`config.mk`:
```
export PLATFORM = asap7
export DESIGN_NAME = vec_result_writeback
export DESIGN_NICKNAME = d
export VERILOG_FILES = /design/src/rtl/vec_result_writeback.sv
export SDC_FILE = /design/constraint.sdc
export NUM_CORES = 1
export LEC_CHECK = 0
export ABC_AREA = 1
export ABC_CLOCK_PERIOD_IN_PS = 385
export BUFFER_PORTS_ARGS = -buffer_cell BUFx2_ASAP7_75t_R
export CORE_AREA = 3 3 34.2 34.4
export CORNER = BC
export DETAILED_ROUTE_END_ITERATION = 16
export DIE_AREA = 0 0 37.2 37.4
export REMOVE_ABC_BUFFERS = 1
export SYNTH_ARGS = -nofsm -noshare
export SYNTH_HDL_FRONTEND = slang
export SYNTH_SLANG_ARGS = --single-unit
```
`constraint.sdc`:
```
# times in ps, capacitances in fF
create_clock -name clk -period 385 [get_ports clk]
set_input_delay 115.5 -clock clk [delete_from_list [all_inputs] [get_ports clk]]
set_output_delay 115.5 -clock clk [all_outputs]
set_load 3 [all_outputs]
```
`src/rtl/vec_result_writeback.sv`:
```
// Serializes a captured LANES-word vector into one data-memory write per cycle, on bank 2 and/or bank 3.
// First write lands the cycle after accept. ready stays low until the DONE cycle has passed.
module vec_result_writeback #(
   parameter int LANES  = 8,
   parameter int WIDTH  = 32,
   parameter int ADDR_W = 8
) (
   input  logic                     clk,
   input  logic                     rst,
   input  logic                     w_mem_2,
   input  logic                     w_mem_3,
   input  logic [ADDR_W-1:0]        addr_base,
   input  logic [LANES*WIDTH-1:0]   lanes_in,
   output logic                     ready,
   output logic                     mem_we,
   output logic [1:0]               mem_bank,
   output logic [ADDR_W-1:0]        mem_addr,
   output logic [WIDTH-1:0]         mem_data,
   output logic                     done
);

   localparam int IDX_W = (LANES > 1) ? $clog2(LANES) : 1;
   localparam logic [IDX_W-1:0] LAST = IDX_W'(LANES - 1);

   typedef enum logic [1:0] {IDLE, WR2, WR3, DONE} state_t;

   state_t                   state;
   logic [IDX_W-1:0]         idx;
   logic [IDX_W-1:0]         nxt_idx;
   logic [LANES*WIDTH-1:0]   cap_vec;
   logic [ADDR_W-1:0]        cap_base;
   logic                     pend3;

   assign nxt_idx = idx + IDX_W'(1);

   // idx always names the lane currently presented on the mem_* registers.
   always_ff @(posedge clk) begin
      if (rst) begin
         state    <= IDLE;
         idx      <= '0;
         cap_vec  <= '0;
         cap_base <= '0;
         pend3    <= 1'b0;
         ready    <= 1'b1;
         mem_we   <= 1'b0;
         mem_bank <= 2'd0;
         mem_addr <= '0;
         mem_data <= '0;
         done     <= 1'b0;
      end else begin
         case (state)
            IDLE: begin
               if (w_mem_2 | w_mem_3) begin
                  cap_vec  <= lanes_in;
                  cap_base <= addr_base;
                  idx      <= '0;
                  pend3    <= w_mem_2 & w_mem_3;
                  state    <= w_mem_2 ? WR2 : WR3;
                  ready    <= 1'b0;
                  mem_we   <= 1'b1;
                  mem_bank <= w_mem_2 ? 2'd2 : 2'd3;
                  mem_addr <= addr_base;
                  mem_data <= lanes_in[WIDTH-1:0];
               end
            end
            WR2, WR3: begin
               if (idx == LAST) begin
                  if (state == WR2 && pend3) begin
                     // Mirrored store: replay the same vector and addresses on bank 3.
                     state    <= WR3;
                     idx      <= '0;
                     pend3    <= 1'b0;
                     mem_bank <= 2'd3;
                     mem_addr <= cap_base;
                     mem_data <= cap_vec[WIDTH-1:0];
                  end else begin
                     state  <= DONE;
                     mem_we <= 1'b0;
                     done   <= 1'b1;
                  end
               end else begin
                  idx      <= nxt_idx;
                  mem_addr <= cap_base + ADDR_W'(nxt_idx);
                  mem_data <= cap_vec[nxt_idx*WIDTH +: WIDTH];
               end
            end
            DONE: begin
               done  <= 1'b0;
               ready <= 1'b1;
               state <= IDLE;
            end
            default: state <= IDLE;
         endcase
      end
   end

endmodule

```
# After elaboration in Yosys (flattened, before gate mapping)
# Index checks and enable logic that the tools add are counted.
# word_totals
ff_bits,315
in_bits,268
output_inout_bits,45
elab_cells,73
# classes
n_addsub,2
eq_ne,9
shifts,1
muxes,35
bitwise,2
n_reduce_logical,13
# ops
operator,n
indexed part select 256 x 9 -> 32 bit,1
two-way mux 32 bit,3
one-hot mux 32 bit (2 select lines),1
two-way mux 8 bit,3
one-hot mux 8 bit (2 select lines),1
two-way mux 2 bit,6
two-way mux 1 bit,11
two-way mux 3 bit,3
adder 8 x 3 -> 8 bit,1
inequality test 2 bit (second input constant),4
one-hot mux 1 bit (2 select lines),4
AND reduction 4 bit,2
one-hot mux 2 bit (3 select lines),1
one-hot mux 3 bit (2 select lines),1
AND reduction 2 bit,3
AND reduction 3 bit,2
nonzero test 2 bit,3
equality test 2 bit (second input constant),2
one-hot mux 2 bit (2 select lines),1
adder 3 x 1 -> 3 bit (second input constant),1
equality test 3 bit (second input constant),1
inequality test 3 bit (second input constant),1
equality test 2 x 1 -> 1 bit (second input constant),1
logical NOT 2 bit,1
4 further kinds,4

# Longest topological paths before layout
# Gate-level depths: netlist (run 1).
# logic_depth
word_depth,5
ltp_mapped,15
mapped_depth_nobuf,13

# Worst setup path after synthesis (run 1)
# No wires, ideal clock.
# synth_timing
kind,register -> register
start,register idx[1]
end,register mem_addr[6]
setup_time_ps,15.1
arrival_ps,278.4
required_time_ps,369.9
slack_ps,91.5
stages_incl_launch_ff,16
n_path_buf,2
synth_period_minus_slack_ps,293.5
cell_sequence,DFFHQNx1 -> BUFx3 -> AND2x2 -> BUFx2 -> NOR2x1 -> INVx1 -> FAx1 -> INVx1 -> FAx1 -> INVx1 -> NOR2x1 -> NAND2x1 -> NOR2x1 -> XOR2x2 -> AOI21x1 -> AOI21x1
# synth_between
elab_chain_len,4
elab_cells_between_ends,7
cone_classes,add/sub: 2; eq/ne: 2; mux: 2; reduce/logical: 1
# synth_lines
item,line_no,source
"start, declared",28,logic [IDX_W-1:0] idx;
"start signal, assigned",82,idx <= nxt_idx;
adder 3 x 1 -> 3 bit,34,assign nxt_idx = idx + IDX_W'(1);
adder 8 x 3 -> 8 bit,83,mem_addr <= cap_base + ADDR_W'(nxt_idx);
two-way mux 8 bit,67,if (idx == LAST) begin
one-hot mux 8 bit (2 select lines),51,case (state)
"end signal, assigned",62,mem_addr <= addr_base;
"end signal, assigned",74,mem_addr <= cap_base;
"end signal, assigned",83,
"end, declared",17,"output logic [ADDR_W-1:0] mem_addr,"
# Parallel ways exist; a longest one is shown, timed or not.
# A chain may end at the register's enable or synchronous reset.

# Worst setup path in the final report (run 1)
# layout_timing
start,register idx[0]
end,register mem_addr[6]
# The elaborated chain is that of the path after synthesis.

==> impl_metrics.env, run 1 <==
export IMPL_fillers=4345
export IMPL_final_common_cell="OA21x2"
export IMPL_numPortBuffers=312
export IMPL_synth_compound_area_share_pct=32.1
export IMPL_io_pins=313
export IMPL_layout_common_cells="382 x OA21x2, 325 x NAND2x1, 314 x BUFx2"
export IMPL_pre_cts_ws_ps=47.2
export IMPL_setup_viol=0
export IMPL_drc=0
export IMPL_ctsResizeCount=0
export IMPL_cp_required_ps=444
export IMPL_cts_setup_buffers=0
export IMPL_cts_tree="built"
export IMPL_gp_congestion=0.541
export IMPL_synth_comb_area_leader="compound AO/OA/AOI/OAI gates"
export IMPL_grt_pass1_vias=15300
export IMPL_final_max_slew_viol_count=0
export IMPL_final_min_clock_period_ps=310
export IMPL_dr_pass1_iters=4
export IMPL_synth_xor_area_share_pct=0.398
export IMPL_grt_setup_unrepaired="false"
export IMPL_grt_start_max_net_pins=61
export IMPL_path_cells="BUFx3 -> NAND2x1 -> FAx1 -> INVx1 -> FAx1 -> INVx1 -> NOR2x1 -> NAND2x1 -> NOR2x1 -> XOR2x2 -> AOI21x1 -> AOI21x1"
export IMPL_status="finished clean"
export IMPL_ff2ff_setup_slack_ps=75
export IMPL_min_period_over_period_pct=80.5
export IMPL_synthAdderAreaFrac_pct=0.169
export IMPL_max_cap_violations=0
export IMPL_num_rows=115
export IMPL_worst_path_buf_inv=3
export IMPL_dp_hpwl_um=5090
export IMPL_die_w_um=37.2
export IMPL_dieHeight_um=37.4
export IMPL_fin_ws_ps=75.2
export IMPL_design_area_um2=275
export IMPL_startpoint_type="register"
export IMPL_overflow=0
export IMPL_worst_pin_slew_ps=316
export IMPL_power_static_leakage_nw=166
export IMPL_synth_seq_cells=315
export IMPL_maxClockFrequency_ghz=3.23
export IMPL_tns_ps=0
export IMPL_ir_drop_v=0.00844
export IMPL_crit_family="simple AND/OR/NAND/NOR gates"
export IMPL_core_um2=967
export IMPL_grt_use_total_pct=5.94
export IMPL_numCtsBuffers=20
export IMPL_area_growth_pct=14.1
export IMPL_crit_fanout=23
export IMPL_syn_area_um2=241
export IMPL_cts_sink_count=315
export IMPL_crit_arrival_ps=368
export IMPL_ys_seq_area_share_pct=38.0
export IMPL_antenna_left=0
export IMPL_clkSlewWorstSetupHoldPaths_ps=14
export IMPL_insertion_delay_ps=74
export IMPL_end_kind="register"
export IMPL_yosys_area_share_simple_pct=19.7
export IMPL_total_power_mw=7.34
export IMPL_synth_cells=1929
export IMPL_drive_gt1_share_pct=40.5
export IMPL_clk_path_buf_depth=3
export IMPL_drt_wirelength_per_cell_um=2.91
export IMPL_die_area_um2=1390
export IMPL_post_route_util_pct=28.5
export IMPL_drtIter0Drc=295
export IMPL_path_class="register to register"
export IMPL_htree_levels=1
export IMPL_dpl_cell_count=2423
export IMPL_skew_ps=9.11
export IMPL_wl_um=7160
export IMPL_start_util_pct=25.0
export IMPL_final_nets=2427
export IMPL_report_final_hold_viol_count=0
export IMPL_cp_slowest_cell="DFFHQNx3"
export IMPL_final_cells=2459
export IMPL_avgSynthCellArea_um2=0.125
export IMPL_avgViaCountPerCell=6.91
export IMPL_max_stage_delay_ps=55
export IMPL_hold_slack_ps=36.7
export IMPL_p_per_area_nw_per_um2=26600
export IMPL_ys_types=27
export IMPL_maxSlewHeadroom_pct=1.21
export IMPL_root_buffer="BUFx8"
export IMPL_placed_area_um2=266
export IMPL_yosysWarningCount=1
export IMPL_via_count=17000
export IMPL_hold_class="register to register"
export IMPL_grt_pass1_wl_um=10100
export IMPL_diodes=0
export IMPL_cts_hold_buf=0
## sequential cells by signal, summed over array words and instances (netlist names)
name / cells
cap_base: 8
mem_addr: 8
idx: 3
state: 2
mem_we: 1
mem_data: 32
pend3: 1
done: 1
ready: 1
mem_bank: 2
cap_vec: 256
## where the power goes
part	total (mW)	switching (mW)	internal, mW
clock network	1.17	0.492	0.675
registers	2.24	0.208	2.03
logic	3.94	2.39	1.55
## synthesized netlist by cell type
| master | number | area share (%) |
|---|---|---|
| OAI22x1 | 4 | 0.24 |
| DFFHQNx1 | 315 | 38 |
| INVx3 | 1 | 0.030 |
| BUFx3 | 16 | 0.58 |
| BUFx6f | 2 | 0.12 |
| XOR2x2 | 5 | 0.33 |
| OA21x2 | 382 | 16 |
| BUFx2 | 134 | 4.0 |
| NOR3x1 | 11 | 0.73 |
| NAND3x1 | 57 | 3.8 |
| XNOR2x2 | 1 | 0.066 |
| AOI21x1 | 118 | 5.7 |
| AOI22x1 | 9 | 0.54 |
| BUFx4f | 1 | 0.048 |
| OAI21x1 | 68 | 3.3 |
| AO221x1 | 1 | 0.060 |
| NAND2x2 | 2 | 0.12 |
| NOR2x2 | 2 | 0.12 |
| AND3x1 | 5 | 0.18 |
| OA211x2 | 79 | 3.8 |
| FAx1 | 2 | 0.17 |
| INVx1 | 264 | 4.8 |
| NAND2x1 | 326 | 12 |
| NOR2x1 | 75 | 2.7 |
| AOI211x1 | 21 | 1.5 |
| AO21x1 | 21 | 0.76 |
| AND2x2 | 7 | 0.25 |
## final cells by class
| cell class | count | area, um^2 | share of cell area, % |
|---|---|---|---|
| multi-input cells | 1196 | 127 | 45.9 |
| flip-flops and latches | 315 | 91.9 | 33.4 |
| repair buffers | 359 | 27.5 | 9.98 |
| inverters | 265 | 11.7 | 4.24 |
| clock buffers | 33 | 9.07 | 3.29 |
| well taps | 288 | 8.40 | 3.05 |
| clock inverters | 3 | 0.379 | 0.138 |
## worst paths after layout
path,cells past startpoint,to,start
max,12,mem_addr[6],idx[0]
min,1,mem_addr[1],mem_addr[1]
min reg2reg,1,mem_addr[1],mem_addr[1]
max reg2reg,12,mem_addr[6],idx[0]
## logic make-up (layout without fill, tap and decap cells)
kind of cell    after synthesis  in the layout
compound gates              703            703
simple gates                485            485
xor+xnor                      6              6
buf+inv                     418            660
fa+ha+maj                     2              2
flops                       315            315
## routing by layer
layer	up-vias	routed length, um	global-route usage [%]
M7	-	0	0
M6	0	0	0
M5	0	492	2.35
M4	206	952	3.89
M3	808	2890	10.2
M2	9253	2830	13.0
M1	6724	-	-
Note: power is estimated with default switching activity, not from simulation.
==> inputs of run 2 (changes only) <==
- ABC_CLOCK_PERIOD_IN_PS: 385 -> 250
- clock period: 385 -> 250 ps (I/O delays scaled with it)
==> impl_metrics.env, run 2 (synthesis gave the netlist of run 1 again) <==
export IMPL_report_final_hold_viol_count=0
export IMPL_final_nets=2473
export IMPL_drtIter0Drc=268
export IMPL_design_area_um2=283
export IMPL_grt_pass1_wl_um=10300
export IMPL_maxClockFrequency_ghz=3.86
export IMPL_pre_cts_ws_ps=-8.87
export IMPL_p_comb_share_pct=56.0
export IMPL_gp_congestion=0.549
export IMPL_min_period_over_period_pct=104
export IMPL_area_growth_pct=17.0
export IMPL_cts_tree="built"
export IMPL_numCtsBuffers=20
export IMPL_root_buffer="BUFx8"
export IMPL_p_clk_share_pct=14.0
export IMPL_violations="negative setup slack"
export IMPL_clkSlewWorstSetupHoldPaths_ps=15
export IMPL_grt_use_total_pct=6.04
export IMPL_core_um2=967
export IMPL_die_area_um2=1390
export IMPL_power_switching_mw=4.88
export IMPL_path_class="register to register"
export IMPL_final_common_cell="OA21x2"
export IMPL_dieHeight_um=37.4
export IMPL_drt_wirelength_per_cell_um=2.91
export IMPL_avgViaCountPerCell=6.93
export IMPL_layout_common_cells="382 x OA21x2, 317 x NAND2x1, 316 x BUFx2"
export IMPL_crit_fanout=4
export IMPL_p_int_mw=6.59
export IMPL_startpoint_type="register"
export IMPL_dr_pass1_iters=4
export IMPL_overflow=0
export IMPL_cts_hold_buf=0
export IMPL_final_max_slew_viol_count=0
export IMPL_die_w_um=37.2
export IMPL_largest_registers="cap_vec: 256 flops, mem_data: 32 flops"
export IMPL_antenna_left=0
export IMPL_largest_reg_flops=256
export IMPL_p_per_area_nw_per_um2=40600
export IMPL_wl_um=7290
export IMPL_crit_arrival_ps=318
export IMPL_start_util_pct=25.0
export IMPL_ir_drop_v=0.0107
export IMPL_dp_hpwl_um=5340
export IMPL_numPortBuffers=312
export IMPL_num_rows=115
export IMPL_fin_ws_ps=-8.76
export IMPL_cts_sink_count=315
export IMPL_worst_pin_slew_ps=184
export IMPL_final_min_clock_period_ps=259
export IMPL_status="complete, but fails checks"
export IMPL_htree_levels=1
export IMPL_cp_required_ps=310
export IMPL_via_count=17400
export IMPL_maxSlewHeadroom_pct=42.6
export IMPL_clk_path_buf_depth=3
export IMPL_placed_area_um2=272
export IMPL_diodes=0
export IMPL_grt_setup_unrepaired="true"
export IMPL_skew_ps=10.3
export IMPL_setup_viol=10
export IMPL_power_frac_seq_pct=30.0
export IMPL_total_power_mw=11.5
export IMPL_grt_pass1_vias=15600
export IMPL_io_pins=313
export IMPL_drc=0
export IMPL_insertion_delay_ps=75
export IMPL_hold_class="input port to register"
export IMPL_sw_frac_of_total_pct=42.5
export IMPL_grt_start_max_net_pins=49
export IMPL_end_kind="register"
export IMPL_top_register="cap_vec"
export IMPL_drive_gt1_share_pct=42.7
export IMPL_power_static_leakage_nw=173
export IMPL_max_cap_violations=0
==> run 2: cell types whose count changed in the layout (fill, tap and decap cells not counted), sizes merged <==
| cell | change |
|---|---|
| BUF | +42 |
| INV | +4 |
==> run 2: timing repair <==
| item | in CTS | in global routing |
|---|---|---|
| cloned | 0 | 1 |
| setup endpoints to repair | 2 | 14 |
| setup buffers | 2 | 3 |
| pin swaps | 5 | 22 |
| resized for setup | 6 | 29 |
==> run 2: stage by stage <==
| step | util (%) | cells | hold slack (ps) | setup TNS (ps) |
|---|---|---|---|---|
| detailed placement | 28.1 | 2463 | 36.7 | -18.5 |
| floorplan | - | 1776 | 35.0 | -433685 |
| global route | 29.2 | 2505 | 8.09 | -150 |
| finish | 29.2 | 2505 | 12.9 | -48.6 |
| CTS | 29.0 | 2501 | 4.35 | 0 |
| global placement | 28.1 | 2463 | 35.9 | -35.4 |
==> run 2: final timing paths <==
path | start | to | slack, ps | cells after the start
worst max-delay path | idx[0] | mem_addr[6] | -9 | 14
worst min-delay path | lanes_in[63] | cap_vec[63] | 13 | 2
worst max register to register | idx[0] | mem_addr[6] | -9 | 14
worst min register to register | mem_addr[1] | mem_addr[1] | 37 | 1
==> run 2: critical path, cell delays in order, from the launching register on <==
cell and delay (ps):
DFFHQNx3 56, BUFx3 18, AND2x4 14, NOR2x2 8
INVx2 7, FAx1 15, INVx1 14, FAx1 22
INVx1 11, NOR2x1 12, NAND2x1 12, NOR2x1 14
XOR2x2 27, AOI21x1 8, AOI21x1 10
==> run 2: metal layers <==
metal  up-vias  track usage, %  routed length (um)
M6           0               0                   0
M5           0            2.26                 459
M7           -               0                   0
M4         201            3.19                 910
M1        6808               -                   -
M3         921            10.2                2890
M2        9432            14.2                3030
==> run 2: layout make-up <==
type / count / area (um^2)
flip-flops and latches: 315 / 91.9
clock inverters: 7 / 0.642
clock buffers: 29 / 7.49
multi-input cells: 1196 / 128
repair buffers: 405 / 34.1
fillers: 4438 / 685
well taps: 288 / 8.40
inverters: 265 / 11.7
==> run 2: power by group through the flow <==
stage / clock [mW] / combinational (mW) / sequential, mW
finish: 1.60 / 6.42 / 3.44
global route: 1.69 / 6.77 / 3.47
CTS: 1.63 / 6.37 / 3.45
detailed placement: 0 / 6.32 / 3.51
global placement: 0 / 6.32 / 3.51
floorplan: 0 / 3.67 / 2.97
==> inputs of run 3 (changes only) <==
- RECOVER_POWER: not set -> 50
- SKIP_LAST_GASP: not set -> 1
==> impl_metrics.env, run 3 (synthesis gave the netlist of run 1 again) <==
export IMPL_grt_setup_unrepaired="true"
export IMPL_crit_arrival_ps=319
export IMPL_final_min_clock_period_ps=259
export IMPL_antenna_left=0
export IMPL_fillers=4443
export IMPL_max_stage_delay_ps=56
export IMPL_maxClockFrequency_ghz=3.86
export IMPL_startpoint_type="register"
export IMPL_avgViaCountPerCell=6.92
export IMPL_dieHeight_um=37.4
export IMPL_worst_pin_slew_ps=169
export IMPL_fin_ws_ps=-9.33
export IMPL_end_kind="register"
export IMPL_maxSlewHeadroom_pct=47.1
export IMPL_setup_viol=11
export IMPL_hold_slack_ps=12.9
export IMPL_cts_hold_buf=0
export IMPL_drive_gt1_share_pct=42.7
export IMPL_final_max_slew_viol_count=0
export IMPL_wl_um=7280
export IMPL_ir_drop_v=0.0107
export IMPL_sw_frac_of_total_pct=42.6
export IMPL_root_buffer="BUFx8"
export IMPL_final_nets=2473
export IMPL_drt_wirelength_per_cell_um=2.91
export IMPL_numCtsBuffers=20
export IMPL_p_int_mw=6.57
export IMPL_grt_use_total_pct=6.04
export IMPL_final_common_cell="OA21x2"
export IMPL_dr_pass1_iters=4
export IMPL_htree_levels=1
export IMPL_io_pins=313
export IMPL_power_switching_mw=4.87
export IMPL_total_power_mw=11.4
export IMPL_clkSlewWorstSetupHoldPaths_ps=15
export IMPL_max_cap_violations=0
export IMPL_power_frac_seq_pct=30.1
export IMPL_largest_reg_flops=256
export IMPL_crit_fanout=4
export IMPL_die_w_um=37.2
export IMPL_layout_common_cells="382 x OA21x2, 320 x BUFx2, 317 x NAND2x1"
export IMPL_drtIter0Drc=273
export IMPL_grt_pass1_wl_um=10300
export IMPL_top_register="cap_vec"
export IMPL_diodes=0
export IMPL_p_per_area_nw_per_um2=40500
export IMPL_grt_pass1_vias=15600
export IMPL_path_class="register to register"
export IMPL_core_um2=967
export IMPL_skew_ps=10.3
export IMPL_p_comb_share_pct=55.9
export IMPL_insertion_delay_ps=75
export IMPL_tns_ps=-43.0
export IMPL_cp_slowest_cell="DFFHQNx3"
export IMPL_multi_input_area_um2=128
export IMPL_area_growth_pct=16.9
export IMPL_hold_class="input port to register"
export IMPL_cts_sink_count=315
export IMPL_grt_start_max_net_pins=49
export IMPL_cts_tree="built"
export IMPL_cp_required_ps=310
export IMPL_status="complete, but fails checks"
export IMPL_dp_hpwl_um=5340
export IMPL_num_rows=115
export IMPL_drc=0
export IMPL_violations="negative setup slack"
export IMPL_dpl_cell_count=2463
export IMPL_report_final_hold_viol_count=0
export IMPL_via_count=17300
export IMPL_overflow=0
export IMPL_start_util_pct=25.0
export IMPL_clk_path_buf_depth=3
export IMPL_gp_congestion=0.549
export IMPL_area_sequential_um2=91.9
export IMPL_largest_registers="cap_vec: 256 flops, mem_data: 32 flops"
export IMPL_post_route_util_pct=29.2
export IMPL_min_period_over_period_pct=104
export IMPL_p_clk_share_pct=14.0
export IMPL_path_cells="BUFx3 -> AND2x4 -> NOR2x2 -> INVx2 -> FAx1 -> INVx1 -> FAx1 -> INVx1 -> NOR2x1 -> NAND2x1 -> NOR2x1 -> XOR2x2 -> AOI21x1 -> AOI21x1"
export IMPL_power_static_leakage_nw=173
export IMPL_numPortBuffers=312
export IMPL_final_cells=2505
export IMPL_die_area_um2=1390
-- run 3: cell count changes in the layout (fill, tap and decap cells not counted) --
cell | previous run | this run
BUFx4f | 3 | 4
BUFx6f | 41 | 36
BUFx2 | 316 | 320
-- run 3: final cells by class --
class,instances,area share (%)
multi-input combinational,1196,45.5
tap,288,2.97
inverter,265,4.15
clock inverter,7,0.227
clock buffer,29,2.65
timing repair buffer,405,12.0
sequential,315,32.6
-- run 3: timing repair --
| item | in CTS | in global routing |
|---|---|---|
| cloned | 0 | 1 |
| setup buffers | 2 | 3 |
| pin swaps | 5 | 21 |
| gates resized for setup | 6 | 28 |
| setup endpoints to repair | 2 | 14 |
-- run 3: power groups by stage --
stage / Combinational, mW / Sequential, mW / Clock [mW]
floorplan: 3.67 / 2.97 / 0
global placement: 6.32 / 3.51 / 0
detailed placement: 6.32 / 3.51 / 0
CTS: 6.37 / 3.45 / 1.63
global route: 6.75 / 3.47 / 1.69
finish: 6.40 / 3.44 / 1.60
-- run 3: metrics by stage --
stage | setup slack (ps) | area [um^2]
floorplan | -1540 | 230
global placement | -13.1 | 272
detailed placement | -8.87 | 272
CTS | 0.399 | 280
global route | -19.0 | 282
finish | -9.33 | 282
-- run 3: final timing paths --
path / startpoint / end / slack [ps] / depth (start not counted)
worst max register to register: idx[0] / mem_addr[6] / -9 / 14
worst min register to register: mem_bank[1] / mem_bank[1] / 37 / 1
worst min-delay path: lanes_in[63] / cap_vec[63] / 13 / 2
worst max-delay path: idx[0] / mem_addr[6] / -9 / 14
-- run 3: routing by layer --
metal  wire (um)  track usage (%)  share of wire (%)
M7             0                0                  0
M6             0                0                  0
M5           459             2.26                6.3
M4           911             3.19                 13
M3          2900             10.2                 40
M2          3020             14.2                 41
-- run 3: critical path, delay by kind of cell, from the launching register on --
kind	cells	cell delay (ps)
XOR/XNOR	1	27
AND/OR/NAND/NOR	5	60
flip-flops	1	56
buffers and inverters	4	50
AO/OA/AOI/OAI	2	18
adder cells (fa/ha/maj)	2	36
